[config.mk]
export PLATFORM = ihp-sg13g2
export DESIGN_NAME = serial_add_ctrl
export DESIGN_NICKNAME = d
export VERILOG_FILES = /design/src/rtl/serial_add_ctrl.sv
export SDC_FILE = /design/constraint.sdc
export NUM_CORES = 1
export LEC_CHECK = 0
export ABC_AREA = 1
export BUFFER_PORTS_ARGS = -buffer_cell sg13g2_buf_4
export CAP_MARGIN = 15
export CELL_PAD_IN_SITES_DETAIL_PLACEMENT = 1
export CELL_PAD_IN_SITES_GLOBAL_PLACEMENT = 1
export CORE_MARGIN = 20
export CORE_UTILIZATION = 37
export CTS_CLUSTER_DIAMETER = 150
export CTS_CLUSTER_SIZE = 8
export DETAILED_ROUTE_END_ITERATION = 16
export HOLD_SLACK_MARGIN = 0.1
export PLACE_DENSITY_LB_ADDON = 0.1
export SLEW_MARGIN = 20
export SYNTH_ARGS = -nofsm -noshare
export SYNTH_HDL_FRONTEND = slang
export SYNTH_HIERARCHICAL = 1
export SYNTH_SLANG_ARGS = --single-unit
[constraint.sdc]
create_clock -name clk -period 1.4 [get_ports clk]
set_input_delay 0.21 -clock clk [delete_from_list [all_inputs] [get_ports clk]]
set_output_delay 0.21 -clock clk [all_outputs]
set_load 0.05 [all_outputs]
[src/rtl/serial_add_ctrl.sv]
// Bit-serial add/subtract sequencer.
// A single full_adder cell is reused for WIDTH cycles to build a WIDTH-bit
// sum, carry out and signed overflow. start/busy/done handshake.
//
// state | meaning
// ------+---------------------------------------------------------------
// IDLE  | waiting for start; operands captured on the accepting edge
// RUN   | one operand bit per cycle through the adder cell, LSB first
// DONE  | result registers load, done pulses, back to IDLE

module full_adder (
  input  logic x,
  input  logic y,
  input  logic ci,
  output logic s,
  output logic co
);
  // Plain 1-bit full adder; the only adder in the sequencer.
  assign s  = x ^ y ^ ci;
  assign co = (x & y) | (ci & (x ^ y));
endmodule

module serial_add_ctrl #(
  parameter int WIDTH = 8,
  parameter int CNT_W = 4
) (
  input  logic             clk,
  input  logic             rst,
  input  logic             start,
  input  logic             sub,
  input  logic [WIDTH-1:0] a,
  input  logic [WIDTH-1:0] b,
  input  logic             c_in,
  output logic             busy,
  output logic             done,
  output logic [WIDTH-1:0] sum,
  output logic             c_out,
  output logic             overflow
);

  typedef enum logic [1:0] {
    IDLE = 2'd0,
    RUN  = 2'd1,
    DONE = 2'd2
  } state_t;

  localparam logic [CNT_W-1:0] CNT_LAST = CNT_W'(WIDTH - 1);

  state_t           state;
  logic [WIDTH-1:0] sa;
  logic [WIDTH-1:0] sb;
  logic [WIDTH-1:0] sr;
  logic [CNT_W-1:0] cnt;
  logic             cy;
  logic             cmsb;
  logic             fa_s;
  logic             fa_c;

  // Operand LSBs and the running carry feed the shared adder cell.
  full_adder u_fa (
    .x  (sa[0]),
    .y  (sb[0]),
    .ci (cy),
    .s  (fa_s),
    .co (fa_c)
  );

  // Sequencer: capture, shift one bit per RUN cycle, publish in DONE.
  always_ff @(posedge clk or posedge rst) begin
    if (rst) begin
      state    <= IDLE;
      sa       <= '0;
      sb       <= '0;
      sr       <= '0;
      cnt      <= '0;
      cy       <= 1'b0;
      cmsb     <= 1'b0;
      busy     <= 1'b0;
      done     <= 1'b0;
      sum      <= '0;
      c_out    <= 1'b0;
      overflow <= 1'b0;
    end else begin
      done <= 1'b0;
      case (state)
        IDLE: begin
          if (start) begin
            sa    <= a;
            // Subtraction is A + ~B + 1, so c_in is not used in sub mode.
            sb    <= sub ? ~b : b;
            cy    <= sub | c_in;
            cnt   <= '0;
            sr    <= '0;
            busy  <= 1'b1;
            state <= RUN;
          end
        end
        RUN: begin
          sr <= {fa_s, sr[WIDTH-1:1]};
          sa <= sa >> 1;
          sb <= sb >> 1;
          cy <= fa_c;
          if (cnt == CNT_LAST) begin
            // Carry into the MSB cell, needed for signed overflow.
            cmsb  <= cy;
            state <= DONE;
          end else begin
            cnt <= cnt + 1'b1;
          end
        end
        DONE: begin
          sum      <= sr;
          c_out    <= cy;
          overflow <= cmsb ^ cy;
          done     <= 1'b1;
          busy     <= 1'b0;
          state    <= IDLE;
        end
        default: begin
          busy  <= 1'b0;
          state <= IDLE;
        end
      endcase
    end
  end

endmodule

== Word level (Yosys, flattened, before mapping) ==
Cells that the tools add are included.

* Bitwise gates (word level): 9
* Multiplexer cells: 18
* Div/mod/pow operators: 0
* Add/subtract/negate cells: 1
* Equal/unequal tests: 6
* Magnitude comparators: 0
* Shifts and indexed selects: 0
* Reduce and logical (&&, ||, !) cells: 7
* Multipliers: 0

{| class="wikitable"
|+ Operators with widths
! kind !! number
|-
| one-hot mux 8 bit (2 select lines) || 3
|-
| 2-to-1 mux 8 bit || 4
|-
| 2-to-1 mux 4 bit || 2
|-
| inverter 8 bit || 1
|-
| one-hot mux 4 bit (2 select lines) || 1
|-
| AND reduction 2 bit || 4
|-
| != test 2 bit (second input constant) || 3
|-
| adder 4 x 1 -> 4 bit (second input constant) || 1
|-
| equality test 4 x 3 -> 1 bit (second input constant) || 1
|-
| 2-to-1 mux 2 bit || 2
|-
| one-hot mux 1 bit (2 select lines) || 2
|-
| one-hot mux 2 bit (2 select lines) || 1
|-
| 2-to-1 mux 1 bit || 3
|-
| AND reduction 3 bit || 1
|-
| bitwise XOR 1 bit || 3
|-
| AND 1 bit || 2
|-
| equality test 2 x 1 -> 1 bit (second input constant) || 1
|-
| equality test 2 bit (second input constant) || 1
|-
| zero test 2 bit || 1
|-
| bitwise OR 1 bit || 2
|-
| nonzero test 2 bit || 1
|-
| inverter 1 bit || 1
|}

* Bits in writable memories: 0
* Memories kept: 0
* Bits in registers: 44
* Memory bits (read-only): 0
* Bits in latches: 0
* Output and inout bits: 12

== Longest topological paths before layout ==
Gate-level depths: netlist of run 1.

* Depth in word-level cells: 4
* Gate-level depth with buffers: 8

== By module ==
The synthesis of run 1 kept the hierarchy.

{| class="wikitable"
|+ By module, submodules not included
! module !! sequential area each (um^2) !! cells each !! instances !! area each (um^2)
|-
| serial_add_ctrl || 2155.5 || 221 || 1 || 3643.3
|-
| full_adder || 0.0 || 11 || 1 || 88.9
|}

== Least setup slack after synthesis of run 1 ==
No wires, ideal clock.

* Kind: reg-to-reg
* Start point: reg state[1]
* End point: reg sr[0]
* Setup time: 0.130 ns
* Clock period less this slack: 0.792 ns
* Slack: 0.608 ns
* Cell stages (with the launch flop): 8
* Required time: 1.270 ns
* Data arrival time: 0.662 ns
* Cell sequence: dfrbpq_1 -> inv_4 -> nand2_2 -> nand2_2 -> inv_4 -> buf_8 -> nand2_1 -> o21ai_1

* Word-level cells in the longest chain between the ends: 3
* Elaborated cells between the ends (all ways): 6
* Those cells by class: eq/ne (2); mux (1); reduce/logical (3)

{| class="wikitable"
|+ RTL lines
! what !! line !! RTL
|-
| start, declared || 49 || <nowiki>state_t state;</nowiki>
|-
| start signal, assigned || 71 || <nowiki>state <= IDLE;</nowiki>
|-
| start signal, assigned || 95 || <nowiki>state <= RUN;</nowiki>
|-
| start signal, assigned || 106 || <nowiki>state <= DONE;</nowiki>
|-
| equality test 2 x 1 -> 1 bit / zero test 2 bit (equally long branches) || 85 || <nowiki>case (state)</nowiki>
|-
| nonzero test 2 bit (no source line) / != test 2 bit (equally long branches) || - ||
|-
| AND reduction 2 bit (no source line) || - ||
|-
| end signal, assigned || 99 || <nowiki>sr <= {fa_s, sr[WIDTH-1:1]};</nowiki>
|-
| end, declared || 52 || <nowiki>logic [WIDTH-1:0] sr;</nowiki>
|}

Several ways; a longest one is shown, not always the timed one.
A chain may end at the register's enable or synchronous reset.

== Final worst setup path of run 1 ==
* Start point: reg state[0]
* End point: reg sr[7]

Same word-level chain as after synthesis.

==> qor.yml, run 1 <==
worst_setup_path:
  reg2reg_from: "state[0]$_DFFE_PP0P_"
  crit_fanout: 8
  cp.arrival_ns: 1.08
  startpoint: "state[0]$_DFFE_PP0P_"
  cp-end-kind: "register"
  path_class: "reg -> reg"
  start_kind: "register"
  worst_ep_required_time_ns: 1.50
routing:
  via_count: 1584
  wl_um: 6550
  vias_per_cell: 5.48
  drtPass1Iterations: 4
  ant_nets: 0
  first_iter_violations: 79
  avgRoutedWirePerCell_um: 22.7
  drcViolationCount: 0
finish:
  syn_to_final_growth_pct: 17.9
  design_area_sq_um: 4400
  post-route-util: 0.467
  final_cell_mix: "nand2_1, dfrbpq_1, buf_4, nor2_1, inv_1"
  final_layout_size_suffix_gt1_frac: 0.180
  nFillCells: 674
  n_antenna_cell: 0
  mostFrequentLayoutCell: "nand2_1"
  fin_nets: 308
place:
  routabilityCongestion: 0.469
  dp_hpwl_um: 5060
  port_buffers: 32
  place_area_sq_um: 4250
  pre_cts_ws_ns: 0.412
timing:
  slew_headroom: 0.906
  rsz0062_at_grt: "false"
  tightest_slew_ns: 0.236
  clock.fmax_mhz: 1020
  period_share: 0.701
  finalCriticalPeriod_ns: 0.981
  drv_fanout: 0
  finalWorstSetupSlack_ns: 0.419
  hold_viol: 0
  setup_viol: 0
  setup_tns_ns: 0
  final-max-slew-violation-count: 0
  finClkSkew_ns: 0.00547
yosys:
  ys_warn_count: 4
  synth_top_area_cell: "dfrbpq_1"
  synthesis.area_sq_um: 3730
  syn_inst: 232
  yosys.cell_types.count: 19
  synth_top_area_frac: 0.578
  syn_nets: 253
  synth_area_per_cell_sq_um: 16.1
  synth-seq-cells: 44
  yosysSeqAreaShare: 0.578
  ys_top_cells_by_area: "dfrbpq_1, nand2_1, nor2_1"
hold_path:
  hold_start: "a[7]"
  hold_path_class: "in -> reg"
global_route:
  grt_pass1_wl_um: 10700
  grtUsageTotal: 0.0497
  grt_pass1_vias: 1779
  grt_max_degree: 9
  antenna_found_initial: 0
  grt-ovfl-total: 0
floorplan:
  coreArea_sq_um: 9430
  die-area_sq_um: 19700
  fp-row-count: 25
  die_h_um: 140
  io_pins: 33
  start_util: 0.396
  die_w_um: 140
  nWellTaps: 0
clock_tree:
  cts_tree: "done"
  numCtsBuffers: 9
  cts.path.max_buffers: 2
  cts_resized: 0
  cts_root_buffer: "buf_4"
  clock_latency_ns: 0.24
  htreeDepth: 3
  cts_sinks: 44
  cts.hold.buffers_added: 0
  path_clk_slew_ns: 0.05
  postCtsSetupBuffers: 0
pwr:
  power_mw: 4.52
  p_leak_nw: 308
  ir_drop_mv: 6.66
  power_density_nw_per_um2: 1030
outcome:
  status: "completed"
job:
  drv_cap: 0
path summary, 6_finish.rpt:
path	slack [ns]	to	cells past startpoint
max	0.42	sr[7]$_DFFE_PP0P_	5
min in group asynchronous	0.24	cnt[2]$_DFFE_PP0P_	2
min	0.14	sa[7]$_DFFE_PP0P_	3
min reg2reg	0.29	sr[1]$_DFFE_PP0P_	2
max in group asynchronous	0.78	cnt[0]$_DFFE_PP0P_	4
max reg2reg	0.42	sr[7]$_DFFE_PP0P_	5
power breakdown:
group          switching, mW  internal, mW  total [mW]
sequential             0.195          2.42        2.61
combinational          0.851         0.529        1.38
clock                  0.285         0.245       0.530
flip-flops by register name, indices dropped and copies added (netlist names):
| signal | count |
|---|---|
| c_out | 1 |
| sb | 8 |
| busy | 1 |
| state | 2 |
| sr | 8 |
| overflow | 1 |
| cy | 1 |
| cmsb | 1 |
| sum | 8 |
| done | 1 |
| cnt | 4 |
| sa | 8 |
layer usage:
layer   vias to the layer above  track usage  wire length [um]
Metal5                        -            0                 0
Metal4                        0            0                35
Metal3                        8       0.0775              2780
Metal2                      704        0.128              3730
Metal1                      872            -                 -
cell usage after synthesis:
library cell,n
nand2_1,66
dfrbpq_1,44
nor2_1,32
o21ai_1,19
inv_1,18
a21oi_1,16
xnor2_1,10
nand3_1,5
buf_2,4
nand2_2,4
buf_8,2
inv_4,2
mux2_1,2
nand2b_1,2
nor2b_1,2
a21o_1,1
buf_1,1
inv_2,1
nor2_2,1
worst max-delay path: stages (launching register included):
cell and delay, ns:
dfrbpq_1 0.23, nand2_2 0.12, inv_1 0.16, buf_1 0.21
nand2_1 0.08, o21ai_1 0.05
through the flow:
stage	std cells	hold WS, ns
after floorplan	232	0.267
after global placement	276	0.271
after detailed placement	276	0.281
after CTS	289	0.136
after global routing	289	0.136
final	289	0.141
layout make-up:
type,count,area (sq um),area share
timing repair buffer,51,608,0.138
clock inverter,4,21.8,0.00495
inverter,21,127,0.0289
clock buffer,9,131,0.0297
sequential,44,2160,0.490
multi-input combinational,160,1360,0.309
cells by family (layout without fill, tap and decap cells):
| family | count (synthesis) | in the layout | share of synthesized area |
|---|---|---|---|
| buffers and inverters | 28 | 85 | 0.0583 |
| muxes | 2 | 2 | 0.00972 |
| DFF | 44 | 44 | 0.578 |
| AOI/OAI and AO/OA | 36 | 36 | 0.0885 |
| and+or+nand+nor | 112 | 112 | 0.227 |
| xor gates and xnor gates | 10 | 10 | 0.0389 |
(Power assumes the default switching activity.)
==> run 2, diff against run 1 <==
clock period = 0.95 ns   (was 1.4 ns; I/O delays follow)
==> qor.yml, run 2 (synthesized netlist as in run 1, its figures left out) <==
outcome:
  status: "completed"
timing:
  fin_hold_ws_ns: 0.117
  period_share: 0.883
  finClkSkew_ns: 0.00254
  rsz0062_at_grt: "false"
  finalCriticalPeriod_ns: 0.839
  setup_viol: 0
  tightest_slew_ns: 0.233
  final-max-slew-violation-count: 0
  clock.fmax_mhz: 1190
  finalWorstSetupSlack_ns: 0.111
  slew_headroom: 0.907
  hold_viol: 0
  setup_tns_ns: 0
  drv_fanout: 0
pwr:
  power_mw: 6.71
  power_density_nw_per_um2: 1500
  ir_drop_mv: 11.4
  p_leak_nw: 303
finish:
  final_layout_size_suffix_gt1_frac: 0.193
  syn_to_final_growth_pct: 20.2
  design_area_sq_um: 4490
  n_antenna_cell: 0
  mostFrequentLayoutCell: "nand2_1"
  post-route-util: 0.475
  nFillCells: 673
  final_cells: 296
  fin_nets: 315
  final_cell_mix: "nand2_1, dfrbpq_1, buf_4, nor2_1, inv_1"
routing:
  drcViolationCount: 0
  avgRoutedWirePerCell_um: 22.0
  via_count: 1585
  drtPass1Iterations: 4
  first_iter_violations: 48
  ant_nets: 0
  wl_um: 6520
  vias_per_cell: 5.35
worst_setup_path:
  cp.arrival_ns: 0.94
  path_cells: "inv_4 -> nand2_2 -> nand2_2 -> inv_4 -> buf_1 -> nand2_1 -> o21ai_1"
  cp-end-kind: "register"
  worst_ep_required_time_ns: 1.05
  crit_fanout: 8
  worst_path_max_delay_cell: "dfrbpq_1"
  start_kind: "register"
  slowest_delay_ns: 0.20
  path_class: "reg -> reg"
global_route:
  antenna_found_initial: 0
  grtUsageTotal: 0.0488
  grt-ovfl-total: 0
  grt_pass1_wl_um: 10600
  grt_max_degree: 9
  grt_pass1_vias: 1779
clock_tree:
  numCtsBuffers: 9
  htreeDepth: 3
  path_clk_slew_ns: 0.04
  clock_latency_ns: 0.23
  cts.path.max_buffers: 2
  cts_tree: "done"
  cts_sinks: 44
  cts_root_buffer: "buf_4"
floorplan:
  fp-row-count: 25
  start_util: 0.396
  die_w_um: 140
  die_h_um: 140
  io_pins: 33
  die-area_sq_um: 19700
  nWellTaps: 0
  coreArea_sq_um: 9430
place:
  place_area_sq_um: 4300
  place_inst: 280
  routabilityCongestion: 0.469
  pre_cts_ws_ns: 0.0721
  dp_hpwl_um: 5000
  port_buffers: 32
job:
  drv_cap: 0
hold_path:
  hold_path_class: "in -> reg"
[run 2: final timing paths]
path | to | slack [ns] | from | cells past startpoint
max | sr[0]$_DFFE_PP0P_ | 0.11 | state[1]$_DFFE_PP0P_ | 7
min | sb[7]$_DFFE_PP0P_ | 0.12 | b[7] | 3
max reg2reg | sr[0]$_DFFE_PP0P_ | 0.11 | state[1]$_DFFE_PP0P_ | 7
min reg2reg | sr[4]$_DFFE_PP0P_ | 0.29 | sr[5]$_DFFE_PP0P_ | 2
max in group asynchronous | cnt[2]$_DFFE_PP0P_ | 0.48 | rst | 3
min in group asynchronous | cnt[0]$_DFFE_PP0P_ | 0.17 | rst | 2
[run 2: final cells by class]
cell class              instances  area [sq um]  share of cell area
clock inverters                 4          21.8             0.00485
multi-input cells             160          1360               0.303
flip-flops and latches         44          2160               0.481
inverters                      21           129              0.0287
clock buffers                   9           131              0.0291
repair buffers                 58           688               0.153
[run 2: worst max-delay path: cells and delay by family, from the launching register on]
| kind | cells | cell delay [ns] |
|---|---|---|
| simple gates | 3 | 0.24 |
| buf+inv | 3 | 0.23 |
| flops | 1 | 0.20 |
| compound gates | 1 | 0.05 |
[run 2: per-layer routing]
metal | share of wire | track usage | wire length (um) | up-vias
Metal1 | - | - | - | 886
Metal2 | 0.54 | 0.121 | 3520 | 695
Metal3 | 0.46 | 0.0797 | 2980 | 4
Metal4 | 0.0015 | 0 | 10 | 0
Metal5 | 0 | 0 | 0 | -
[run 2: repair_timing]
| item | CTS | global route |
|---|---|---|
| resized for setup | 0 | 2 |
| setup buffers | 0 | 2 |
| setup endpoints to repair | 0 | 16 |
| hold buffers | 1 | 0 |
| endpoints found under the hold margin | 1 | 0 |
[run 2: report_power, final]
| part | internal, mW | switching (mW) |
|---|---|---|
| sequential | 3.57 | 0.284 |
| combinational | 0.824 | 1.26 |
| clock | 0.361 | 0.413 |
| total | 4.75 | 1.95 |
==> run 3, diff against run 2 <==
CORE_MARGIN = 22   (was 20)
MAX_ROUTING_LAYER = Metal4   (was not set)
==> qor.yml, run 3 (synthesized netlist as in run 1, its figures left out) <==
clock_tree:
  clock_latency_ns: 0.23
  numCtsBuffers: 9
  cts_tree: "done"
  postCtsSetupBuffers: 0
  cts_sinks: 44
  cts.path.max_buffers: 2
  htreeDepth: 3
  path_clk_slew_ns: 0.05
  cts_root_buffer: "buf_4"
global_route:
  grt_max_degree: 9
  grt-busiest-layer: "Metal2"
  grt_pass1_wl_um: 11300
  grt_use_metal4: 0
  globalRoutemetal3Util: 0.0773
  grt_use_metal2: 0.120
  grt_pass1_vias: 1882
  grt-ovfl-total: 0
  grtUsageTotal: 0.0670
  antenna_found_initial: 0
finish:
  n_antenna_cell: 0
  fin_nets: 316
  final_cells: 297
  syn_to_final_growth_pct: 20.4
  final_layout_size_suffix_gt1_frac: 0.195
  final_cell_mix: "nand2_1, dfrbpq_1, buf_4, nor2_1, inv_1"
  design_area_sq_um: 4490
  mostFrequentLayoutCell: "nand2_1"
routing:
  avgRoutedWirePerCell_um: 22.8
  drcViolationCount: 0
  drtPass1Iterations: 4
  first_iter_violations: 50
  via_count: 1595
  ant_nets: 0
  wl_um: 6770
  vias_per_cell: 5.37
timing:
  period_share: 0.915
  finClkSkew_ns: 0.00528
  finalCriticalPeriod_ns: 0.869
  tightest_slew_ns: 0.237
  rsz0062_at_grt: "false"
  clock.fmax_mhz: 1150
  drv_fanout: 0
  setup_viol: 0
  slew_headroom: 0.906
  hold_viol: 0
  final-max-slew-violation-count: 0
  fin_hold_ws_ns: 0.124
  setup_tns_ns: 0
place:
  port_buffers: 32
  place_area_sq_um: 4320
  place_inst: 283
  routabilityCongestion: 0.598
  dp_hpwl_um: 5180
floorplan:
  die_w_um: 144
  io_pins: 33
  fp-row-count: 26
  coreArea_sq_um: 9860
  die_h_um: 144
  die-area_sq_um: 20900
  start_util: 0.379
  nWellTaps: 0
worst_setup_path:
  cp.arrival_ns: 0.99
  reg2regPathDepth: 5
  cp-end-kind: "register"
  start_kind: "register"
  path_class: "reg -> reg"
  r2r_end: "cmsb$_DFFE_PP0P_"
  crit_fanout: 8
  reg2reg_slack_ns: 0.08
  worst_ep_required_time_ns: 1.07
  worstSetupEndpoint: "cmsb$_DFFE_PP0P_"
  startpoint: "state[0]$_DFFE_PP0P_"
  reg2reg_from: "state[0]$_DFFE_PP0P_"
pwr:
  ir_drop_mv: 12.7
  power_density_nw_per_um2: 1510
  p_leak_nw: 333
job:
  drv_cap: 0
hold_path:
  hold_path_class: "in -> reg"
  hold_start: "b[7]"
outcome:
  status: "completed"
[run 3: cell count changes in the layout (fill, tap and decap cells not counted)]
| cell | before | now |
|---|---|---|
| buf_1 | 19 | 18 |
| buf_2 | 5 | 7 |
| dfrbpq_1 | 43 | 44 |
| dfrbpq_2 | 1 | 0 |
[run 3: final cells by class]
type | instances | area, sq um
Fill cell | 694 | 5370
Clock buffer | 9 | 131
Multi-Input combinational cell | 160 | 1360
Clock inverter | 4 | 21.8
Sequential cell | 44 | 2160
Inverter | 21 | 129
Timing Repair Buffer | 59 | 699
[run 3: critical path, stage by stage, from the launching register on]
cell      delay, ns
dfrbpq_1       0.22
nand2_2        0.10
inv_1          0.11
buf_1          0.18
nand3_1        0.11
nand2_1        0.05
[run 3: what timing repair did]
action / 4_1_cts / 5_1_grt
resized for setup: 0 / 1
setup endpoints to repair: 0 / 1
hold buffers: 1 / 0
endpoints found under the hold margin: 1 / 0
[run 3: per-stage QoR]
stage                     utilization  power, mW  setup WS, ns
after global routing            0.456       7.22       0.00317
after global placement          0.439       6.00         0.112
final                           0.456       6.77        0.0807
after detailed placement        0.439       6.05        0.0935
after CTS                       0.456       6.86        0.0794
after floorplan                     -       5.31         0.158
[run 3: how the worst min path moves through the flow]
stage	endpoint	slack, ns	depth (start not counted)
floorplan	sa[7]$_DFFE_PP0P_	0.24	2
global placement	sr[3]$_DFFE_PP0P_	0.27	2
detailed placement	sr[3]$_DFFE_PP0P_	0.28	2
CTS	sb[7]$_DFFE_PP0P_	0.12	3
global route	sb[7]$_DFFE_PP0P_	0.11	3
finish	sb[7]$_DFFE_PP0P_	0.12	3
[run 3: where the power goes]
part	switching (mW)	total (mW)	internal, mW
combinational	1.29	2.15	0.851
sequential	0.279	3.84	3.56
clock	0.423	0.784	0.361
total	2.00	6.77	4.78
[run 3: metal layers]
| layer | part of all wire | up-vias | wire (um) |
|---|---|---|---|
| Metal4 | 0.0010 | 0 | 7 |
| Metal3 | 0.44 | 4 | 3010 |
| Metal1 | - | 890 | - |
| Metal5 | 0 | - | 0 |
| Metal2 | 0.55 | 701 | 3750 |
